[src/rtl/word_link_pkg.sv]
// Shared definitions for the 16-bit word link: Hamming(21,16) codeword layout
// and the receive deframer state encoding.
package word_link_pkg;

    localparam int CW_WIDTH   = 21;
    localparam int DATA_WIDTH = 16;
    localparam int NUM_PARITY = 5;
    localparam logic [7:0] SYNC_MASK = 8'hE0;

    typedef enum logic [1:0] {
        IDLE    = 2'd0,
        WAIT_B2 = 2'd1,
        WAIT_B3 = 2'd2
    } deframer_state_t;

    // Codeword position (1-based) of the k-th parity bit: 1, 2, 4, 8, 16.
    function automatic int parity_pos(input int k);
        return 1 << k;
    endfunction

    function automatic bit is_parity_pos(input int p);
        bit hit;
        hit = 1'b0;
        for (int k = 0; k < NUM_PARITY; k++) begin
            if (parity_pos(k) == p) begin
                hit = 1'b1;
            end
        end
        return hit;
    endfunction

    // Codeword position (1-based) holding data bit i; data fills non-parity slots in ascending order.
    function automatic int data_pos(input int i);
        int n;
        int pos;
        n   = 0;
        pos = 0;
        for (int p = 1; p <= CW_WIDTH; p++) begin
            if (!is_parity_pos(p)) begin
                if (n == i) begin
                    pos = p;
                end
                n++;
            end
        end
        return pos;
    endfunction

endpackage

[src/rtl/hamming21_dec.sv]
// Registered single-error-correcting Hamming(21,16) decoder, one cycle of latency.
// Outputs hold their last decoded value until the next valid input.
module hamming21_dec
    import word_link_pkg::*;
(
    input  logic                  clk,
    input  logic                  rstb,
    input  logic [CW_WIDTH-1:0]   cw_i,
    input  logic                  valid_i,
    output logic [DATA_WIDTH-1:0] data_o,
    output logic                  valid_o,
    output logic                  corrected_o,
    output logic                  uncorrectable_o
);

    logic [4:0]            syndrome;
    logic                  in_range;
    logic [CW_WIDTH-1:0]   flip_mask;
    logic [CW_WIDTH-1:0]   cw_fixed;
    logic [DATA_WIDTH-1:0] data_d;
    logic [DATA_WIDTH-1:0] data_q;
    logic                  valid_q;
    logic                  corrected_q;
    logic                  uncorrectable_q;

    always_comb begin
        syndrome = '0;
        for (int p = 1; p <= CW_WIDTH; p++) begin
            if (cw_i[p-1]) begin
                syndrome = syndrome ^ 5'(p);
            end
        end
    end

    // Out-of-range syndromes leave the mask empty, so the raw data bits pass through.
    assign in_range  = (syndrome != 5'd0) && (syndrome <= 5'(CW_WIDTH));
    assign flip_mask = in_range ? (CW_WIDTH'(1) << (syndrome - 5'd1)) : '0;
    assign cw_fixed  = cw_i ^ flip_mask;

    generate
        for (genvar gi = 0; gi < DATA_WIDTH; gi++) begin : g_extract
            assign data_d[gi] = cw_fixed[data_pos(gi) - 1];
        end
    endgenerate

    always_ff @(posedge clk or negedge rstb) begin
        if (!rstb) begin
            data_q          <= '0;
            valid_q         <= 1'b0;
            corrected_q     <= 1'b0;
            uncorrectable_q <= 1'b0;
        end else begin
            valid_q <= valid_i;
            if (valid_i) begin
                data_q          <= data_d;
                corrected_q     <= in_range;
                uncorrectable_q <= (syndrome > 5'(CW_WIDTH));
            end
        end
    end

    assign data_o          = data_q;
    assign valid_o         = valid_q;
    assign corrected_o     = corrected_q;
    assign uncorrectable_o = uncorrectable_q;

endmodule

[src/rtl/word_deframer.sv]
// Receive-side deframer: realigns the UART byte stream into 21-bit codewords
// using a sync-bit check and inter-byte timeout, then SEC-decodes each word.
module word_deframer
    import word_link_pkg::*;
#(
    parameter int CLKS_PER_BIT  = 434,
    parameter int TIMEOUT_BYTES = 4
) (
    input  logic                  clk,
    input  logic                  rstb,
    input  logic [7:0]            rx_byte,
    input  logic                  rx_byte_valid,
    input  logic                  err_clr,
    output logic [DATA_WIDTH-1:0] data_out,
    output logic                  data_out_valid,
    output logic                  err_corrected,
    output logic                  err_uncorrectable,
    output logic                  frame_err,
    output logic [7:0]            err_count
);

    localparam int TIMEOUT_CLKS = CLKS_PER_BIT * 10 * TIMEOUT_BYTES;
    localparam int TMO_W        = $clog2(TIMEOUT_CLKS + 1);

    deframer_state_t     state_q, state_d;
    logic [TMO_W-1:0]    tmo_q, tmo_d;
    logic [CW_WIDTH-1:0] cw_q, cw_d;
    logic                cw_valid_q, cw_valid_d;
    logic                frame_err_q, frame_err_d;
    logic [7:0]          err_count_q, err_count_d;

    logic                sync_ok;
    logic                timed_out;
    logic                dec_valid;
    logic                dec_corrected;
    logic                dec_uncorrectable;
    logic [1:0]          err_inc;
    logic [8:0]          err_sum;

    assign sync_ok   = (rx_byte & SYNC_MASK) == 8'h00;
    assign timed_out = (tmo_q == TMO_W'(TIMEOUT_CLKS));

    // An arriving byte is checked before the timeout, so it wins on the boundary cycle.
    always_comb begin
        state_d     = state_q;
        tmo_d       = tmo_q;
        cw_d        = cw_q;
        cw_valid_d  = 1'b0;
        frame_err_d = 1'b0;
        case (state_q)
            IDLE: begin
                tmo_d = '0;
                if (rx_byte_valid) begin
                    if (sync_ok) begin
                        cw_d[20:16] = rx_byte[4:0];
                        state_d     = WAIT_B2;
                    end else begin
                        frame_err_d = 1'b1;
                    end
                end
            end
            WAIT_B2: begin
                if (rx_byte_valid) begin
                    cw_d[15:8] = rx_byte;
                    tmo_d      = '0;
                    state_d    = WAIT_B3;
                end else if (timed_out) begin
                    frame_err_d = 1'b1;
                    tmo_d       = '0;
                    state_d     = IDLE;
                end else begin
                    tmo_d = tmo_q + TMO_W'(1);
                end
            end
            WAIT_B3: begin
                if (rx_byte_valid) begin
                    cw_d[7:0]  = rx_byte;
                    cw_valid_d = 1'b1;
                    tmo_d      = '0;
                    state_d    = IDLE;
                end else if (timed_out) begin
                    frame_err_d = 1'b1;
                    tmo_d       = '0;
                    state_d     = IDLE;
                end else begin
                    tmo_d = tmo_q + TMO_W'(1);
                end
            end
            default: begin
                tmo_d   = '0;
                state_d = IDLE;
            end
        endcase
    end

    hamming21_dec u_dec (
        .clk             (clk),
        .rstb            (rstb),
        .cw_i            (cw_q),
        .valid_i         (cw_valid_q),
        .data_o          (data_out),
        .valid_o         (dec_valid),
        .corrected_o     (dec_corrected),
        .uncorrectable_o (dec_uncorrectable)
    );

    // A framing error and a decode flag landing together add two.
    assign err_inc = {1'b0, frame_err_q}
                   + {1'b0, dec_valid & (dec_corrected | dec_uncorrectable)};
    assign err_sum = {1'b0, err_count_q} + {7'd0, err_inc};

    always_comb begin
        err_count_d = err_count_q;
        if (err_clr) begin
            err_count_d = '0;
        end else if (err_sum > 9'd255) begin
            err_count_d = 8'hFF;
        end else begin
            err_count_d = err_sum[7:0];
        end
    end

    always_ff @(posedge clk or negedge rstb) begin
        if (!rstb) begin
            state_q     <= IDLE;
            tmo_q       <= '0;
            cw_q        <= '0;
            cw_valid_q  <= 1'b0;
            frame_err_q <= 1'b0;
            err_count_q <= '0;
        end else begin
            state_q     <= state_d;
            tmo_q       <= tmo_d;
            cw_q        <= cw_d;
            cw_valid_q  <= cw_valid_d;
            frame_err_q <= frame_err_d;
            err_count_q <= err_count_d;
        end
    end

    assign data_out_valid    = dec_valid;
    assign err_corrected     = dec_corrected;
    assign err_uncorrectable = dec_uncorrectable;
    assign frame_err         = frame_err_q;
    assign err_count         = err_count_q;

endmodule

[config.mk]
export PLATFORM = ihp-sg13g2
export DESIGN_NAME = word_deframer
export DESIGN_NICKNAME = d
export VERILOG_FILES = /design/src/rtl/word_link_pkg.sv /design/src/rtl/hamming21_dec.sv /design/src/rtl/word_deframer.sv
export SDC_FILE = /design/constraint.sdc
export NUM_CORES = 1
export LEC_CHECK = 0
export BUFFER_PORTS_ARGS = -buffer_cell sg13g2_buf_1
export CORE_ASPECT_RATIO = 1.75
export CORE_MARGIN = 20
export CORE_UTILIZATION = 59
export DETAILED_ROUTE_END_ITERATION = 6
export PLACE_DENSITY = 0.82
export SLEW_MARGIN = 20
export SYNTH_ARGS = -nofsm -noshare
export SYNTH_HDL_FRONTEND = slang
export SYNTH_HIERARCHICAL = 1
export SYNTH_SLANG_ARGS = --single-unit
[constraint.sdc]
create_clock -name clk -period 2.05 [get_ports clk]
set_clock_uncertainty 0.15 [all_clocks]
set_input_delay 0.205 -clock clk [delete_from_list [all_inputs] [get_ports clk]]
set_output_delay 0.205 -clock clk [all_outputs]
set_load 0.03 [all_outputs]
[ihp-sg13g2_excerpts/config.mk]
# From ihp-sg13g2/config.mk (excerpt)
# A value set with ?= is a default, which the design's own settings replace.
export DONT_USE_CELLS += \
sg13g2_lgcp_1 \
sg13g2_sighold \
sg13g2_slgcp_1 \
sg13g2_dfrbp_2
export CORE_MARGIN ?= 17.5
export PLACE_DENSITY ?= 0.65
export MIN_ROUTING_LAYER    ?= Metal2
export MAX_ROUTING_LAYER    ?= Metal5
[ihp-sg13g2_excerpts/tech.lef]
# From ihp-sg13g2/lef/sg13g2_tech.lef (excerpt)
LAYER Metal1
  TYPE ROUTING ;
  DIRECTION HORIZONTAL ;
  PITCH 0.42 ;
  WIDTH 0.16 ;
END Metal1
LAYER Metal2
  TYPE ROUTING ;
  DIRECTION VERTICAL ;
  PITCH 0.48 ;
  WIDTH 0.20 ;
END Metal2
LAYER Metal3
  TYPE ROUTING ;
  DIRECTION HORIZONTAL ;
  PITCH 0.42 ;
  WIDTH 0.20 ;
END Metal3
LAYER Metal4
  TYPE ROUTING ;
  DIRECTION VERTICAL ;
  PITCH 0.48 ;
  WIDTH 0.20 ;
END Metal4
LAYER Metal5
  TYPE ROUTING ;
  DIRECTION HORIZONTAL ;
  PITCH 0.42 ;
  WIDTH 0.20 ;
END Metal5
# From ihp-sg13g2/lef/sg13g2_stdcell.lef (excerpt)
SITE CoreSite
  CLASS CORE ;
  SIZE 0.48 BY 3.78 ;
END CoreSite
[ihp-sg13g2_excerpts/setRC.tcl]
# From ihp-sg13g2/setRC.tcl (excerpt)
# kohm/um and pF/um, for estimates until the routed wires are extracted.
set_layer_rc -layer Metal2 -resistance 2.53519E-03 -capacitance 1.69121E-04
set_layer_rc -layer Metal3 -resistance 1.54329E-03 -capacitance 1.82832E-04
set_layer_rc -layer Metal4 -resistance 6.31424E-04 -capacitance 1.66454E-04
set_layer_rc -layer Metal5 -resistance 6.84051E-04 -capacitance 8.57431E-05
set_wire_rc -signal -resistance 2.07259E-03 -capacitance 1.73072E-04
set_wire_rc -clock -resistance 2.48603E-03 -capacitance 1.44812E-04
[ihp-sg13g2_excerpts/cells.lib]
/* Parts of the Liberty data used for synthesis and timing (excerpt, values as in the source).
   Cells: for some kinds of gate, the type with the most instances after synthesis of the first run.
   Some cells of the worst setup path after layout of the first run are included. Some of that
   path's arcs have their delay table, in full. Where several tables fit an arc's edges, the slowest
   sets its delay; tables that set no delay on this path are left out. Everything else is left out.
   */
/* ihp-sg13g2/lib/sg13g2_stdcell_typ_1p20V_25C.lib */
library (sg13g2_stdcell_typ_1p20V_25C) {
  delay_model : table_lookup;
  capacitive_load_unit (1,pf);
  leakage_power_unit : "1pW";
  time_unit : "1ns";
  voltage_unit : "1V";
  nom_temperature : 25;
  nom_voltage : 1.2;
  operating_conditions (sg13g2_stdcell_typ_1p20V_25C) {
    process : 1;
    temperature : 25;
    voltage : 1.2;
  }
  lu_table_template (TIMING_DELAY_7x7ds1) {
    variable_1 : input_net_transition;
    variable_2 : total_output_net_capacitance;
  }
  cell (sg13g2_dfrbpq_1) {
    area : 48.9888;
    cell_leakage_power : 510.516;
    pin (Q) {
      direction : "output";
      function : "IQ";
    }
    pin (CLK) {
      direction : "input";
      capacitance : 0.00276968;
    }
    pin (D) {
      direction : "input";
      capacitance : 0.00141962;
    }
    pin (RESET_B) {
      direction : "input";
      capacitance : 0.00508666;
    }
    ff (IQ,IQN) {
      clear : "RESET_B'";
      clocked_on : "CLK";
      next_state : "D";
    }
  }
  cell (sg13g2_mux2_1) {
    area : 18.144;
    cell_leakage_power : 246.339;
    pin (X) {
      direction : "output";
      function : "(!S*A0)+(S*A1)";
    }
    pin (A0) {
      direction : "input";
      capacitance : 0.00278055;
    }
    pin (A1) {
      direction : "input";
      capacitance : 0.00288461;
    }
    pin (S) {
      direction : "input";
      capacitance : 0.00505031;
    }
  }
  cell (sg13g2_nand3_1) {
    area : 9.072;
    pin (Y) {
      direction : "output";
      function : "!(A*B*C)";
      timing () {
        related_pin : "A";
        timing_sense : negative_unate;
        timing_type : combinational;
        cell_rise (TIMING_DELAY_7x7ds1) {
          index_1 ("0.0186, 0.0966, 0.174, 0.3294, 0.6408, 1.263, 2.5074");
          index_2 ("0.001, 0.0234, 0.039, 0.0648, 0.108, 0.18, 0.3");
          values ( \
            "0.0256186, 0.0893872, 0.132626, 0.204086, 0.323584, 0.523091, 0.854981", \
            "0.0492942, 0.132368, 0.176997, 0.248766, 0.368561, 0.568178, 0.900278", \
            "0.0610425, 0.166523, 0.216295, 0.290763, 0.410918, 0.610094, 0.942383", \
            "0.0764684, 0.219743, 0.282208, 0.3685, 0.496372, 0.6983, 1.03041", \
            "0.093772, 0.296743, 0.380926, 0.493789, 0.64748, 0.868578, 1.20932", \
            "0.109851, 0.394886, 0.516224, 0.669968, 0.874703, 1.14801, 1.53438", \
            "0.116703, 0.512206, 0.685813, 0.909425, 1.19502, 1.56868, 2.06045" \
          );
        }
      }
    }
    pin (A) {
      direction : "input";
      capacitance : 0.00287977;
    }
    pin (B) {
      direction : "input";
      capacitance : 0.00300949;
    }
    pin (C) {
      direction : "input";
      capacitance : 0.00297917;
    }
  }
  cell (sg13g2_xnor2_1) {
    area : 14.5152;
    cell_leakage_power : 194.767;
    pin (Y) {
      direction : "output";
      function : "!(A^B)";
      timing () {
        related_pin : "B";
        timing_sense : positive_unate;
        timing_type : combinational;
        when : "A";
        cell_rise (TIMING_DELAY_7x7ds1) {
          index_1 ("0.0186, 0.0966, 0.174, 0.3294, 0.6408, 1.263, 2.5074");
          index_2 ("0.001, 0.0234, 0.039, 0.0648, 0.108, 0.18, 0.3");
          values ( \
            "0.0680719, 0.134896, 0.177704, 0.248856, 0.36832, 0.567506, 0.899342", \
            "0.100331, 0.168662, 0.211868, 0.283028, 0.402285, 0.601294, 0.933372", \
            "0.121679, 0.190904, 0.234317, 0.305513, 0.424818, 0.623668, 0.955764", \
            "0.151833, 0.223555, 0.266759, 0.337825, 0.457747, 0.656362, 0.988317", \
            "0.193827, 0.272249, 0.315637, 0.386263, 0.505466, 0.704191, 1.03646", \
            "0.248798, 0.339586, 0.384086, 0.45566, 0.573466, 0.77121, 1.1025", \
            "0.320612, 0.432492, 0.480335, 0.552726, 0.672576, 0.87284, 1.20327" \
          );
        }
      }
    }
    pin (A) {
      direction : "input";
      capacitance : 0.00562179;
    }
    pin (B) {
      direction : "input";
      capacitance : 0.00508831;
    }
  }
}
# [After elaboration in Yosys (flattened, before gate mapping)]
# Index checks and enable logic that the tools add are counted.
[word_totals] register_bits=67 input_bits=12 wordCells=97
[op_classes] addsub=4 n_lt_le_gt_ge=3 eq_ne=5 shift=1 n_mux=40 bitwise_logic=23 reduce_logical=9
[op_table] cell="2-to-1 mux 15 bit" count=3
[op_table] cell="2-to-1 mux 4 bit" count=8
[op_table] cell="2-to-1 mux 5 bit" count=6
[op_table] cell="2-to-1 mux 21 bit" count=1
[op_table] cell="<< shifter 1 x 5 -> 21 bit (first input constant)" count=1
[op_table] cell="XOR 21 bit" count=1
[op_table] cell="NOT 2 bit" count=9
[op_table] cell="NOT 3 bit" count=6
[op_table] cell="2-to-1 mux 8 bit" count=2
[op_table] cell="adder 15 x 1 -> 15 bit (second input constant)" count=1
[op_table] cell="equality test 15 bit (second input constant)" count=1
[op_table] cell="2-to-1 mux 2 bit" count=7
[op_table] cell="2-to-1 mux 3 bit" count=4
[op_table] cell="adder 8 x 2 -> 9 bit" count=1
[op_table] cell="greater-than comparator 9 x 8 -> 1 bit (second input constant)" count=1
[op_table] cell="zero test 8 bit" count=1
[op_table] cell="2-to-1 mux 1 bit" count=7
[op_table] cell="one-hot mux 2 bit (3 select lines)" count=1
[op_table] cell="AND reduction 2 bit" count=3
[op_table] cell="greater-than comparator 5 bit (second input constant)" count=1
[op_table] cell="<= comparator 5 bit (second input constant)" count=1
[op_table] cell="nonzero test 5 bit" count=1
[op_table] cell="subtractor 5 x 1 -> 5 bit (second input constant)" count=1
[op_table] cell="!= test 2 bit (second input constant)" count=2
[op_table] cell="other kinds (12)" count=15

# [Logic depth before layout (Yosys ltp)]
# Gate-level depths: netlist of the first run.
[logic_depth] depth_word=41 ltp_mapped=7 depth_no_buf=7

# [By module]
# Netlist of the first run, hierarchy kept.
[modules_own_cells] mod="word_deframer" instances=1 cells_each=197 area_each_um2=3948.1 seq_area_each_um2=2351.5
[modules_own_cells] mod="hamming21_dec" instances=1 cells_each=167 area_each_um2=2586.8 seq_area_each_um2=930.8

# [Worst setup path after synthesis of the first run]
# No wires, ideal clock.
[synth_timing] path_kind="register -> register" startpoint="reg cw_q[14]" endpoint="reg u_dec.data_q[1] (netlist: u_dec/data_o[1])" setup_ps=122 arrival_time_ps=1432 t_required_ps=1778 setup_slack_ps=346 stages_incl_launch_ff=8 n_path_buf=0 synth_period_minus_slack_ps=1704 path_cell_list="dfrbpq_1 > xnor2_1 > xnor2_1 > xnor2_1 > xor2_1 > nor3_1 > mux2_1 > nand2b_1"
[synth_between] elab_chain_cells=14
[synth_rtl] element="start: declaration" line_no="word_deframer.sv:27" source="logic [CW_WIDTH-1:0] cw_q, cw_d;"
[synth_rtl] element="start signal: assignment" line_no="word_deframer.sv:134" source="cw_q <= cw_d;"
[synth_rtl] element="2-to-1 mux 4 bit *" line_no="hamming21_dec.sv:29" source="if (cw_i[p-1]) begin"
[synth_rtl] element="2-to-1 mux 5 bit *" line_no="hamming21_dec.sv:29"
[synth_rtl] element="NOT 2 bit (no source line)"
[synth_rtl] element="2-to-1 mux 5 bit * (2 in a row)" line_no="hamming21_dec.sv:29"
[synth_rtl] element="NOT 3 bit (no source line)"
[synth_rtl] element="2-to-1 mux 5 bit * (2 in a row)" line_no="hamming21_dec.sv:29"
[synth_rtl] element="NOT 3 bit (no source line)"
[synth_rtl] element="2-to-1 mux 5 bit *" line_no="hamming21_dec.sv:29"
[synth_rtl] element="subtractor 5 x 1 -> 5 bit (tied with other cells)" line_no="hamming21_dec.sv:37" source="assign flip_mask = in_range ? (CW_WIDTH'(1) << (syndrome - 5'd1)) : '0;"
[synth_rtl] element="<< shifter 1 x 5 -> 21 bit or logical AND 1 bit (tied branches)" line_no="hamming21_dec.sv:37, hamming21_dec.sv:36"
[synth_rtl] element="2-to-1 mux 21 bit *" line_no="hamming21_dec.sv:37"
[synth_rtl] element="XOR 21 bit *" line_no="hamming21_dec.sv:38" source="assign cw_fixed = cw_i ^ flip_mask;"
[synth_rtl] element="end signal: assignment" line_no="hamming21_dec.sv:55" source="data_q <= data_d;"
[synth_rtl] element="end: declaration" line_no="hamming21_dec.sv:21" source="logic [DATA_WIDTH-1:0] data_q;"
# Mark *: on every way between the ends. The rest lies on a longest branch, timed or not.
# A chain may end at the register's enable or synchronous reset.

# [Worst setup path after layout of the first run]
[layout_timing] startpoint="reg cw_q[14]" endpoint="reg u_dec.data_q[8] (netlist: u_dec/data_o[8])"
# Same word-level chain as after synthesis.

# [The excerpt's cells in the synthesized netlist of the first run]
[synth_cell_usage] lib_cell="dfrbpq_1" count=67 total_area_um2=3282.2
[synth_cell_usage] lib_cell="xnor2_1" count=40 total_area_um2=580.6
[synth_cell_usage] lib_cell="mux2_1" count=29 total_area_um2=526.2
[synth_cell_usage] lib_cell="nand3_1" count=19 total_area_um2=172.4
[synth_cell_usage] lib_cell="other types (22)" count=209 total_area_um2=1973.5
[synth_cell_usage] lib_cell="total" count=364 total_area_um2=6534.9

# [Worst setup path after layout of the first run, arc by arc]
# With extracted wires. A load is pins plus wire; the timer also models wire resistance, so a delay can differ from the table's value at that load.
[layout_path_start] path_kind="register -> register" launch_clk_at_ns=0.3362
[layout_path_arcs] lib_cell="dfrbpq_1" pins="CLK->Q" edges="rise->rise" wire_delay_in_ns=0.0000 in_slew_ns=0.0326 fanout=5 load_pF=0.0327 cell_delay_ns=0.2540
[layout_path_arcs] lib_cell="xnor2_1" pins="A->Y" edges="rise->rise" wire_delay_in_ns=0.0003 in_slew_ns=0.1380 fanout=2 load_pF=0.0160 cell_delay_ns=0.1865
[layout_path_arcs] lib_cell="xnor2_1" pins="A->Y" edges="rise->rise" wire_delay_in_ns=0.0001 in_slew_ns=0.1627 fanout=1 load_pF=0.0081 cell_delay_ns=0.1441
[layout_path_arcs] lib_cell="xnor2_1" pins="A->Y" edges="rise->rise" wire_delay_in_ns=0.0001 in_slew_ns=0.1046 fanout=6 load_pF=0.0293 cell_delay_ns=0.2555
[layout_path_arcs] lib_cell="buf_1" pins="A->X" edges="rise->rise" wire_delay_in_ns=0.0002 in_slew_ns=0.2634 fanout=1 load_pF=0.0078 cell_delay_ns=0.1412
[layout_path_arcs] lib_cell="xnor2_1" pins="B->Y" edges="rise->rise" wire_delay_in_ns=0.0001 in_slew_ns=0.0478 fanout=1 load_pF=0.0075 cell_delay_ns=0.0996
[layout_path_arcs] lib_cell="buf_2" pins="A->X" edges="rise->rise" wire_delay_in_ns=0.0001 in_slew_ns=0.1102 fanout=6 load_pF=0.0291 cell_delay_ns=0.1410
[layout_path_arcs] lib_cell="nand2_1" pins="A->Y" edges="rise->fall" wire_delay_in_ns=0.0010 in_slew_ns=0.0704 fanout=6 load_pF=0.0314 cell_delay_ns=0.1843
[layout_path_arcs] lib_cell="or4_1" pins="D->X" edges="fall->fall" wire_delay_in_ns=0.0005 in_slew_ns=0.1931 fanout=1 load_pF=0.0052 cell_delay_ns=0.2116
[layout_path_arcs] lib_cell="nand3_1" pins="A->Y" edges="fall->rise" wire_delay_in_ns=0.0000 in_slew_ns=0.0498 fanout=1 load_pF=0.0029 cell_delay_ns=0.0413
[layout_capture] arrival_time_ns=1.9977 t_required_ns=2.1175 setup_slack_ns=0.1198

==> metrics, run 1 <==
GR Metal3 Demand/Resource=0.09934; Starting Density=0.6064; Metal2 usage=0.2563; Pins Over Slew Limit=0; worst-skew pair later-pin latency=340 ps; H-tree depth=4; post-route setup slack=119.8 ps; post-DP HPWL=9.387 mm; global-route wire length before repair=19.40 mm; CP startpoint kind=flip-flop; synthesized instance count=364; Critical Path Max Stage Delay=260 ps; Overflow after GRT=0; root buffer cell=buf_4; final wirelength=12.34 mm; critical path data required time=2120 ps; FF+latch count, synth=67; nets=476; busiest grt layer=Metal2; area leader, netlist=dfrbpq_1; Commonest cells post-synth=dfrbpq_1, xnor2_1, mux2_1; Routability Congestion=0.5156; sequential area share after synthesis=0.5023; number of port buffers=39; final core occ=0.7125; WS Path Type=reg -> reg; clk sinks=67; cell count after placement=426; Syn Nets=376; top-count cell post-synth=dfrbpq_1; Tmin final=1930 ps; CTS tree=done; CTS clk-pin slew, worst paths=30 ps; row count=36; share of cells above drive strength 1=0.04421; ys flop type=dfrbpq_1; Clock Tree Buf Depth=2; Total GRT Usage=0.08416; DR pass1 iterations=5; initial antenna violation count=0; grt Metal4 use=0.002951; post-DR vias/cell=6.537; worst min path class=in -> async; outcome=finished with violations; max_cap viols=0; final non-filler cell total=475; vias=3,105; area share of the largest cell type after synthesis=0.5023; Mapped Avg Cell Area=17.95 um2; Worst Path Max Fanout=6; io pins=40; Iter 0 DRT Violations=215; tap cells=0; Final Hold Fails=0; Tcrit/Tclk final=0.9415; core area=10,780 um2; CP max stage cell=xnor2_1; vias in the first global route=2,977; Die W=119.6 um; largest net degree at the start of global routing=17; fillcell total=464; Post-Place Worst Slack=64.03 ps; main area contributors after synthesis=dfrbpq_1, xnor2_1, mux2_1; final-report setup violation count=0; synth unique cells=26; Netlist Area Pre-Place=6535 um2; Final ANT Viol Nets=0; die area=21,430 um2; P&R area growth vs syn=17.49%; CTS buffer count=17; failing checks=max-fanout violations; Die Y-Extent=179.2 um; WL/cell=25.98 um; yosys warns=4; DRC=0; Max Clock Freq=518.1 MHz; Worst Tran Pin Value=447.9 ps; most frequent CP cell=xnor2_1; max-fanout violation count=1; Worst EP arrival=2000 ps; ant diodes=0; Max-slew headroom=0.8214; crit end category=flip-flop; worst path cell trace=xnor2_1 -> xnor2_1 -> xnor2_1 -> buf_1 -> xnor2_1 -> buf_2 -> nand2_1 -> or4_1 -> nand3_1
-- area by class of cell --
type / count / area [um2] / area share
flip-flops and latches: 67 / 3282 / 0.4275
multi-input cells: 272 / 3104 / 0.4043
repair buffers: 92 / 753.0 / 0.09806
clock buffers: 17 / 391.9 / 0.05104
inverters: 14 / 76.20 / 0.009924
clock inverters: 13 / 70.76 / 0.009216
-- layer usage --
metal	wire (um)	up-vias
Metal4	747	0
Metal2	7228	1412
Metal3	4366	135
Metal1	-	1558
Metal5	0	-
-- cells by family (layout without fill, tap and decap cells) --
| group | count (synthesis) | after routing | synth area share |
|---|---|---|---|
| compound gates | 41 | 41 | 0.06711 |
| xor+xnor | 52 | 52 | 0.1155 |
| flops | 67 | 67 | 0.5023 |
| simple gates | 150 | 150 | 0.2107 |
| mux | 29 | 29 | 0.08052 |
| buf+inv | 25 | 136 | 0.02388 |
-- worst max-delay path, delay by kind of cell (launching register included) --
kind | cells | cell delay (ps)
xor gates and xnor gates | 4 | 690
buffers and inverters | 2 | 280
and+or+nand+nor | 3 | 430
DFF | 1 | 250
-- what timing repair did --
| action | CTS | global route |
|---|---|---|
| setup buffers | 0 | 10 |
| hold buffers | 9 | 0 |
| hold endpoints to repair | 27 | 0 |
| gates resized for setup | 0 | 1 |
| endpoints found under the setup margin | 0 | 13 |
-- worst paths after layout --
| kind | startpoint | cells past startpoint | slack, ps | endpoint |
|---|---|---|---|---|
| worst max-delay path | cw_q[14] | 9 | 120 | u_dec/data_o[8] |
| worst min-delay path | rstb | 1 | 40 | cw_q[17] |
| worst max register to register | cw_q[14] | 9 | 120 | u_dec/data_o[8] |
| worst min register to register | tmo_q[14] | 2 | 170 | tmo_q[14] |
| max in group asynchronous | rstb | 3 | 1170 | err_count[7] |
| min in group clk | rx_byte_valid | 4 | 50 | state_q[0] |
-- through the flow --
step	cell area, um2	hold slack [ps]	TNS [ps]
2_1_floorplan	6535	50.51	0
3_3_place_gp	6985	157.8	0
3_5_place_dp	6985	157.9	0
4_1_cts	7595	25.42	0
5_1_grt	7679	22.47	-59.45
6_report	7679	40.52	0
-- flip-flops by register name, summed over array words and instances, names as in the netlist --
signal,count
u_dec/data_o,16
cw_valid_q,1
frame_err,1
state_q,2
tmo_q,15
u_dec/uncorrectable_o,1
u_dec/corrected_o,1
err_count,8
cw_q,21
u_dec/valid_o,1
-- placed cells by master (no fill, tap or decap) --
master         Yosys  layout
mux2_1            29      29
or4_1              7       7
nor3_2             0       1
a221oi_1           5       5
and3_1             1       1
nor2b_1            4       4
buf_2              0       2
or2_1              3       3
xnor2_1           40      40
buf_1             11      81
o21ai_1           10      10
nand2b_1          11      11
nand3b_1           1       1
inv_1             14      27
nand2_2            1       1
nor4_1            14      14
nor3_1            10       9
nor2_1            20      20
a22oi_1           14      14
nand4_1            8       8
a21oi_1            8       8
buf_8              0      16
dfrbpq_1          67      67
nand3_1           19      19
a21o_1             4       4
dlygate4sd3_1      0       9
buf_4              0       1
xor2_1            12      12
and2_1            20      20
nand2_1           28      28
and4_1             3       3
Power of run 1 is left out: the tool's default activity adds up to more than one toggle a clock period on the data nets, which glitch-free logic cannot reach.
==> run 2: changes to the inputs <==
--- a/config.mk
+++ b/config.mk
@@ -14,5 +14,4 @@
 export SLEW_MARGIN = 20
 export SYNTH_ARGS = -nofsm -noshare
 export SYNTH_HDL_FRONTEND = slang
-export SYNTH_HIERARCHICAL = 1
 export SYNTH_SLANG_ARGS = --single-unit
==> metrics, run 2 <==
CTS tree=done; xor/xnor share of the synthesized area=0.1081; row count=36; Total GRT Usage=0.07768; cell area power density=814.9 nW/um2; share of cells above drive strength 1=0.05907; outcome=finished with violations; P_leak=252.8 nW; io pins=40; Biggest register=cw_q; clk sinks=67; Post-Place Worst Slack=203.2 ps; uppermost layer routed=Metal4; largest family of logic cells by synthesized area=simple AND/OR/NAND/NOR gates; H-tree depth=4; P&R area growth vs syn=12.34%; CP startpoint kind=flip-flop; Starting Density=0.6205; Metal4 wire length=634 um; R2R setup slack=180 ps; CP max stage cell=mux2_1; routed wl Metal3=4.158 mm; Iter 0 DRT Violations=205; global-route wire length before repair=19.07 mm; Simple-Gate Fraction of Synth Area=0.2326; CTS buffer count=17; area share of the largest cell type after synthesis=0.4792; die area=22,170 um2; main area contributors after synthesis=dfrbpq_1, xnor2_1, mux2_1; Compound-Gate Fraction of Synth Area=0.04947; Commonest cells post-synth=dfrbpq_1, nand2_1, xnor2_1; tap cells=0; post-DR vias/cell=6.445; max reg flops=21; R2R cell count=8; Setup TNS Final=0 ps; Worst Setup SP=cw_q[14]; worst path cell trace=xnor2_1 -> xnor2_1 -> xnor2_1 -> xnor2_1 -> mux2_1 -> buf_1 -> or4_1 -> nand4_1; Worst Path Max Fanout=6; yosys warns=1; Worst R2R Start=cw_q[14]; setup bufs post-CTS=0; Tcrit/Tclk final=0.9108; Critical Path Max Stage Delay=270 ps; top-count cell post-synth=dfrbpq_1; post-route setup slack=182.8 ps; Final Hold Fails=0; Overflow after GRT=0; commonest non-fill, non-tap cell in the layout=buf_1; post-synthesis mux area share=0.07709; max-fanout violation count=1; nets=475; Worst path top cell family by delay=XOR/XNOR gates; RSZ-0062 raised after global routing=false; Die Y-Extent=182.5 um; Netlist Area Pre-Place=6849 um2; Max-slew headroom=0.8410; core area=11,040 um2; Hold Slack=45.40 ps; vias=3,055; synthesized instance count=388; final-report setup violation count=0; DR pass1 iterations=4; failing checks=max-fanout violations; sequential area share after synthesis=0.4792; Clock Tree Buf Depth=2; Tmin final=1867 ps; worst-skew pair later-pin latency=340 ps; most frequent cells in the layout=buf_1, dfrbpq_1, nand2_1, xnor2_1, nor2_1; Worst path depth=8; Die W=121.4 um; Worst Tran Pin Value=398.6 ps; most frequent CP cell=xnor2_1; Pins Over Slew Limit=0; number of port buffers=39; Pwr Total=6.271 mW; Syn Nets=400; critical path data required time=2110 ps; FF+latch count, synth=67; Crit path buffers/inverters=1; Routability Congestion=0.4849; post-DP HPWL=9.196 mm; DRC=0; PostCTS Resize Cnt=0; Max Clock Freq=535.6 MHz; ys flop type=dfrbpq_1; worst min path class=in -> reg; critical path endpoint=u_dec.data_o[0]; ant diodes=0; largest net degree at the start of global routing=17; Metal2 Wirelength=6.965 mm; WS Path Type=reg -> reg; Hold Path Cell Cnt=3; reg2reg end=u_dec.data_o[0]; Final ANT Viol Nets=0; max_cap viols=0; crit end category=flip-flop; vias in the first global route=2,952; Mapped Avg Cell Area=17.65 um2; area leader, netlist=dfrbpq_1; Hold Crit Start=rx_byte_valid; WL/cell=24.81 um; synth unique cells=34; Worst EP arrival=1930 ps; final wirelength=11.76 mm; initial antenna violation count=0; CTS clk-pin slew, worst paths=40 ps; VDD IR max=10,390 uV; root buffer cell=buf_4
[run 2: changes by cell type after synthesis, sizes merged, moves of 4 or more]
cell / delta
nand2: +16
buf: +15
nand3: -11
nand4: +11
nor2: +11
nor4: -11
inv: -7
nor3: -6
nand2b: +5
o21ai: -5
or4: +4
xnor2: -4
[run 2: timing repair]
item | in CTS | in global routing
hold endpoints to repair | 32 | 0
hold buffers | 10 | 0
setup endpoints to repair | 0 | 0
[run 2: stage by stage]
step / utilization / cell area [um2] / std cells
finish: 0.6971 / 7695 / 474
CTS: 0.6971 / 7695 / 474
detailed placement: 0.6404 / 7069 / 434
global route: 0.6971 / 7695 / 474
floorplan: - / 6849 / 388
global placement: 0.6404 / 7069 / 434
[run 2: layout make-up]
type | instances | area [um2]
Clock buffer | 17 | 391.9
Fill cell | 514 | 3344
Multi-Input combinational cell | 286 | 3201
Clock inverter | 13 | 70.76
Timing Repair Buffer | 84 | 711.2
Inverter | 7 | 38.10
Sequential cell | 67 | 3282
[run 2: report_power, final]
part | switching [mW] | internal, mW
logic | 1.76 | 1.11
clock network | 0.386 | 0.607
registers | 0.188 | 2.21
[run 2: worst min path at each step]
stage | slack [ps] | to
2_1_floorplan | 40 | u_dec.valid_o
3_3_place_gp | 160 | err_count[5]
3_5_place_dp | 170 | cw_q[1]
4_1_cts | 30 | tmo_q[0]
5_1_grt | 30 | tmo_q[0]
6_report | 50 | tmo_q[0]
[run 2: cell families after synthesis]
| family | Yosys count |
|---|---|
| flops | 67 |
| simple gates | 175 |
| xor+xnor | 51 |
| compound gates | 31 |
| mux | 29 |
| buf+inv | 35 |
[run 2: worst register-to-register path, stage delays in order (launching register included)]
cell	delay, ps
dfrbpq_1	250
xnor2_1	130
xnor2_1	190
xnor2_1	150
xnor2_1	220
mux2_1	270
buf_1	130
or4_1	210
nand4_1	40
[run 2: layer usage]
| metal | vias to the layer above | track usage |
|---|---|---|
| Metal5 | - | 0 |
| Metal4 | 0 | 0.002498 |
| Metal3 | 129 | 0.09977 |
| Metal2 | 1386 | 0.2211 |
| Metal1 | 1540 | - |
(Power assumes the default switching activity.)
==> run 3: changes to the inputs <==
--- a/config.mk
+++ b/config.mk
@@ -10,7 +10,7 @@
 export CORE_MARGIN = 20
 export CORE_UTILIZATION = 59
 export DETAILED_ROUTE_END_ITERATION = 6
-export PLACE_DENSITY = 0.82
+export PLACE_DENSITY = 0.91
 export SLEW_MARGIN = 20
 export SYNTH_ARGS = -nofsm -noshare
 export SYNTH_HDL_FRONTEND = slang
==> metrics, run 3 (synthesis results as in run 2) <==
largest net degree at the start of global routing=17; Hold Crit Start=cw_q[0]; fillcell total=517; final wirelength=11.91 mm; Total GRT Usage=0.07778; crit end category=flip-flop; Pins Over Slew Limit=0; GR Metal3 Demand/Resource=0.08848; Worst R2R Start=cw_q[14]; Sw Ratio=0.3757; VDD IR max=4766 uV; DRC=0; Die W=121.4 um; P_leak=254.9 nW; worst-skew pair later-pin latency=330 ps; max-fanout violation count=1; R2R setup slack=180 ps; critical path data required time=2110 ps; Iter 0 DRT Violations=241; number of port buffers=39; global-route wire length before repair=19.14 mm; tap cells=0; most frequent cells in the layout=buf_1, dfrbpq_1, nand2_1, xnor2_1, nor2_1; Tcrit/Tclk final=0.9133; WL/cell=25.29 um; Worst path top cell family by delay=XOR/XNOR gates; nets=472; Worst Tran Pin Value=299.7 ps; Worst EP arrival=1930 ps; most frequent CP cell=xnor2_1; post-DP HPWL=9.393 mm; Biggest register=cw_q; CP max stage cell=mux2_1; core area=11,040 um2; Critical Path Max Stage Delay=270 ps; Max-slew headroom=0.8805; Final Hold Fails=0; Overflow after GRT=0; Tmin final=1872 ps; failing checks=max-fanout violations; outcome=finished with violations; CTS clk-pin slew, worst paths=40 ps; reg2reg end=u_dec.data_o[3]; Clk pwr share=0.157; CP startpoint kind=flip-flop; Internal=3.906 mW; Starting Density=0.6205; row count=36; Post-CTS Hold Buffers=11; CTS tree=done; Die Y-Extent=182.5 um; R2R cell count=8; post-DR vias/cell=6.482; initial antenna violation count=0; final core occ=0.6951; Worst Hold End=cw_q[0]; max reg flops=21; clk sinks=67; P&R area growth vs syn=12.03%; Final ANT Viol Nets=0; commonest non-fill, non-tap cell in the layout=buf_1; Hold Path Cell Cnt=1; ant diodes=0; Clock Tree Buf Depth=2; io pins=40; final-report setup violation count=0; Pwr Total=6.257 mW; setup bufs post-CTS=0; Comb power frac=0.458; max_cap viols=0; busiest grt layer=Metal2; CTS buffer count=17; H-tree depth=4; worst min path class=reg -> reg; WS Path Type=reg -> reg; Worst Path Max Fanout=5; vias in the first global route=2,873; PostCTS Resize Cnt=0; Max Clock Freq=534.1 MHz; Crit path buffers/inverters=1; root buffer cell=buf_4; grt Metal4 use=0.005413; Routability Congestion=0.4708; DR pass1 iterations=5; Metal2 usage=0.2328; Setup TNS Final=0 ps; die area=22,170 um2; share of cells above drive strength 1=0.05520; Seq pwr share=0.385; vias=3,053; RSZ-0062 raised after global routing=false; worst path cell trace=xnor2_1 -> xnor2_1 -> xnor2_1 -> xnor2_1 -> mux2_1 -> buf_1 -> or4_1 -> nand4_1; cell area power density=815.4 nW/um2; Psw=2.351 mW
-- run 3: changes by cell type in the layout (fill, tap and decap cells not counted) --
cell           previous run  this run
buf_1                    71        69
buf_2                     2         1
buf_4                     2         1
dlygate4sd3_1            10        11
-- run 3: power groups by stage --
stage / combinational (mW) / sequential, mW / clock [mW]
finish: 2.87 / 2.41 / 0.984
global route: 3.10 / 2.44 / 1.05
CTS: 2.82 / 2.41 / 1.00
detailed placement: 2.80 / 2.43 / 0
global placement: 2.71 / 2.41 / 0
floorplan: 2.58 / 2.51 / 0
-- run 3: final cells by class --
| class | instances | area (um2) | area share |
|---|---|---|---|
| Clock inverter | 13 | 70.76 | 0.009222 |
| Inverter | 7 | 38.10 | 0.004966 |
| Clock buffer | 17 | 391.9 | 0.05108 |
| Sequential cell | 67 | 3282 | 0.4278 |
| Timing Repair Buffer | 81 | 689.5 | 0.08986 |
| Multi-Input combinational cell | 286 | 3201 | 0.4171 |
-- run 3: stage by stage --
step | instance area (um2) | hold WS [ps] | worst slack [ps] | std cells
floorplan | 6849 | 41.07 | 394.7 | 388
global placement | 7031 | 157.1 | 280.1 | 430
detailed placement | 7031 | 169.0 | 215.0 | 430
CTS | 7673 | 177.9 | 202.9 | 471
global route | 7673 | 193.3 | 66.80 | 471
finish | 7673 | 179.8 | 177.7 | 471
-- run 3: how the worst max path moves through the flow --
stage	startpoint	endpoint	slack (ps)	cells past startpoint
detailed placement	cw_q[14]	u_dec.data_o[3]	210	8
CTS	cw_q[14]	u_dec.data_o[3]	200	8
finish	cw_q[14]	u_dec.data_o[3]	180	8
global route	cw_q[14]	u_dec.data_o[0]	70	8
global placement	cw_q[16]	u_dec.data_o[13]	280	9
floorplan	cw_q[16]	u_dec.data_o[6]	390	9
-- run 3: per-layer routing --
metal | part of all wire | routed length (um)
Metal2 | 0.59 | 6969
Metal3 | 0.34 | 4085
Metal4 | 0.070 | 838
Metal5 | 0.0013 | 16
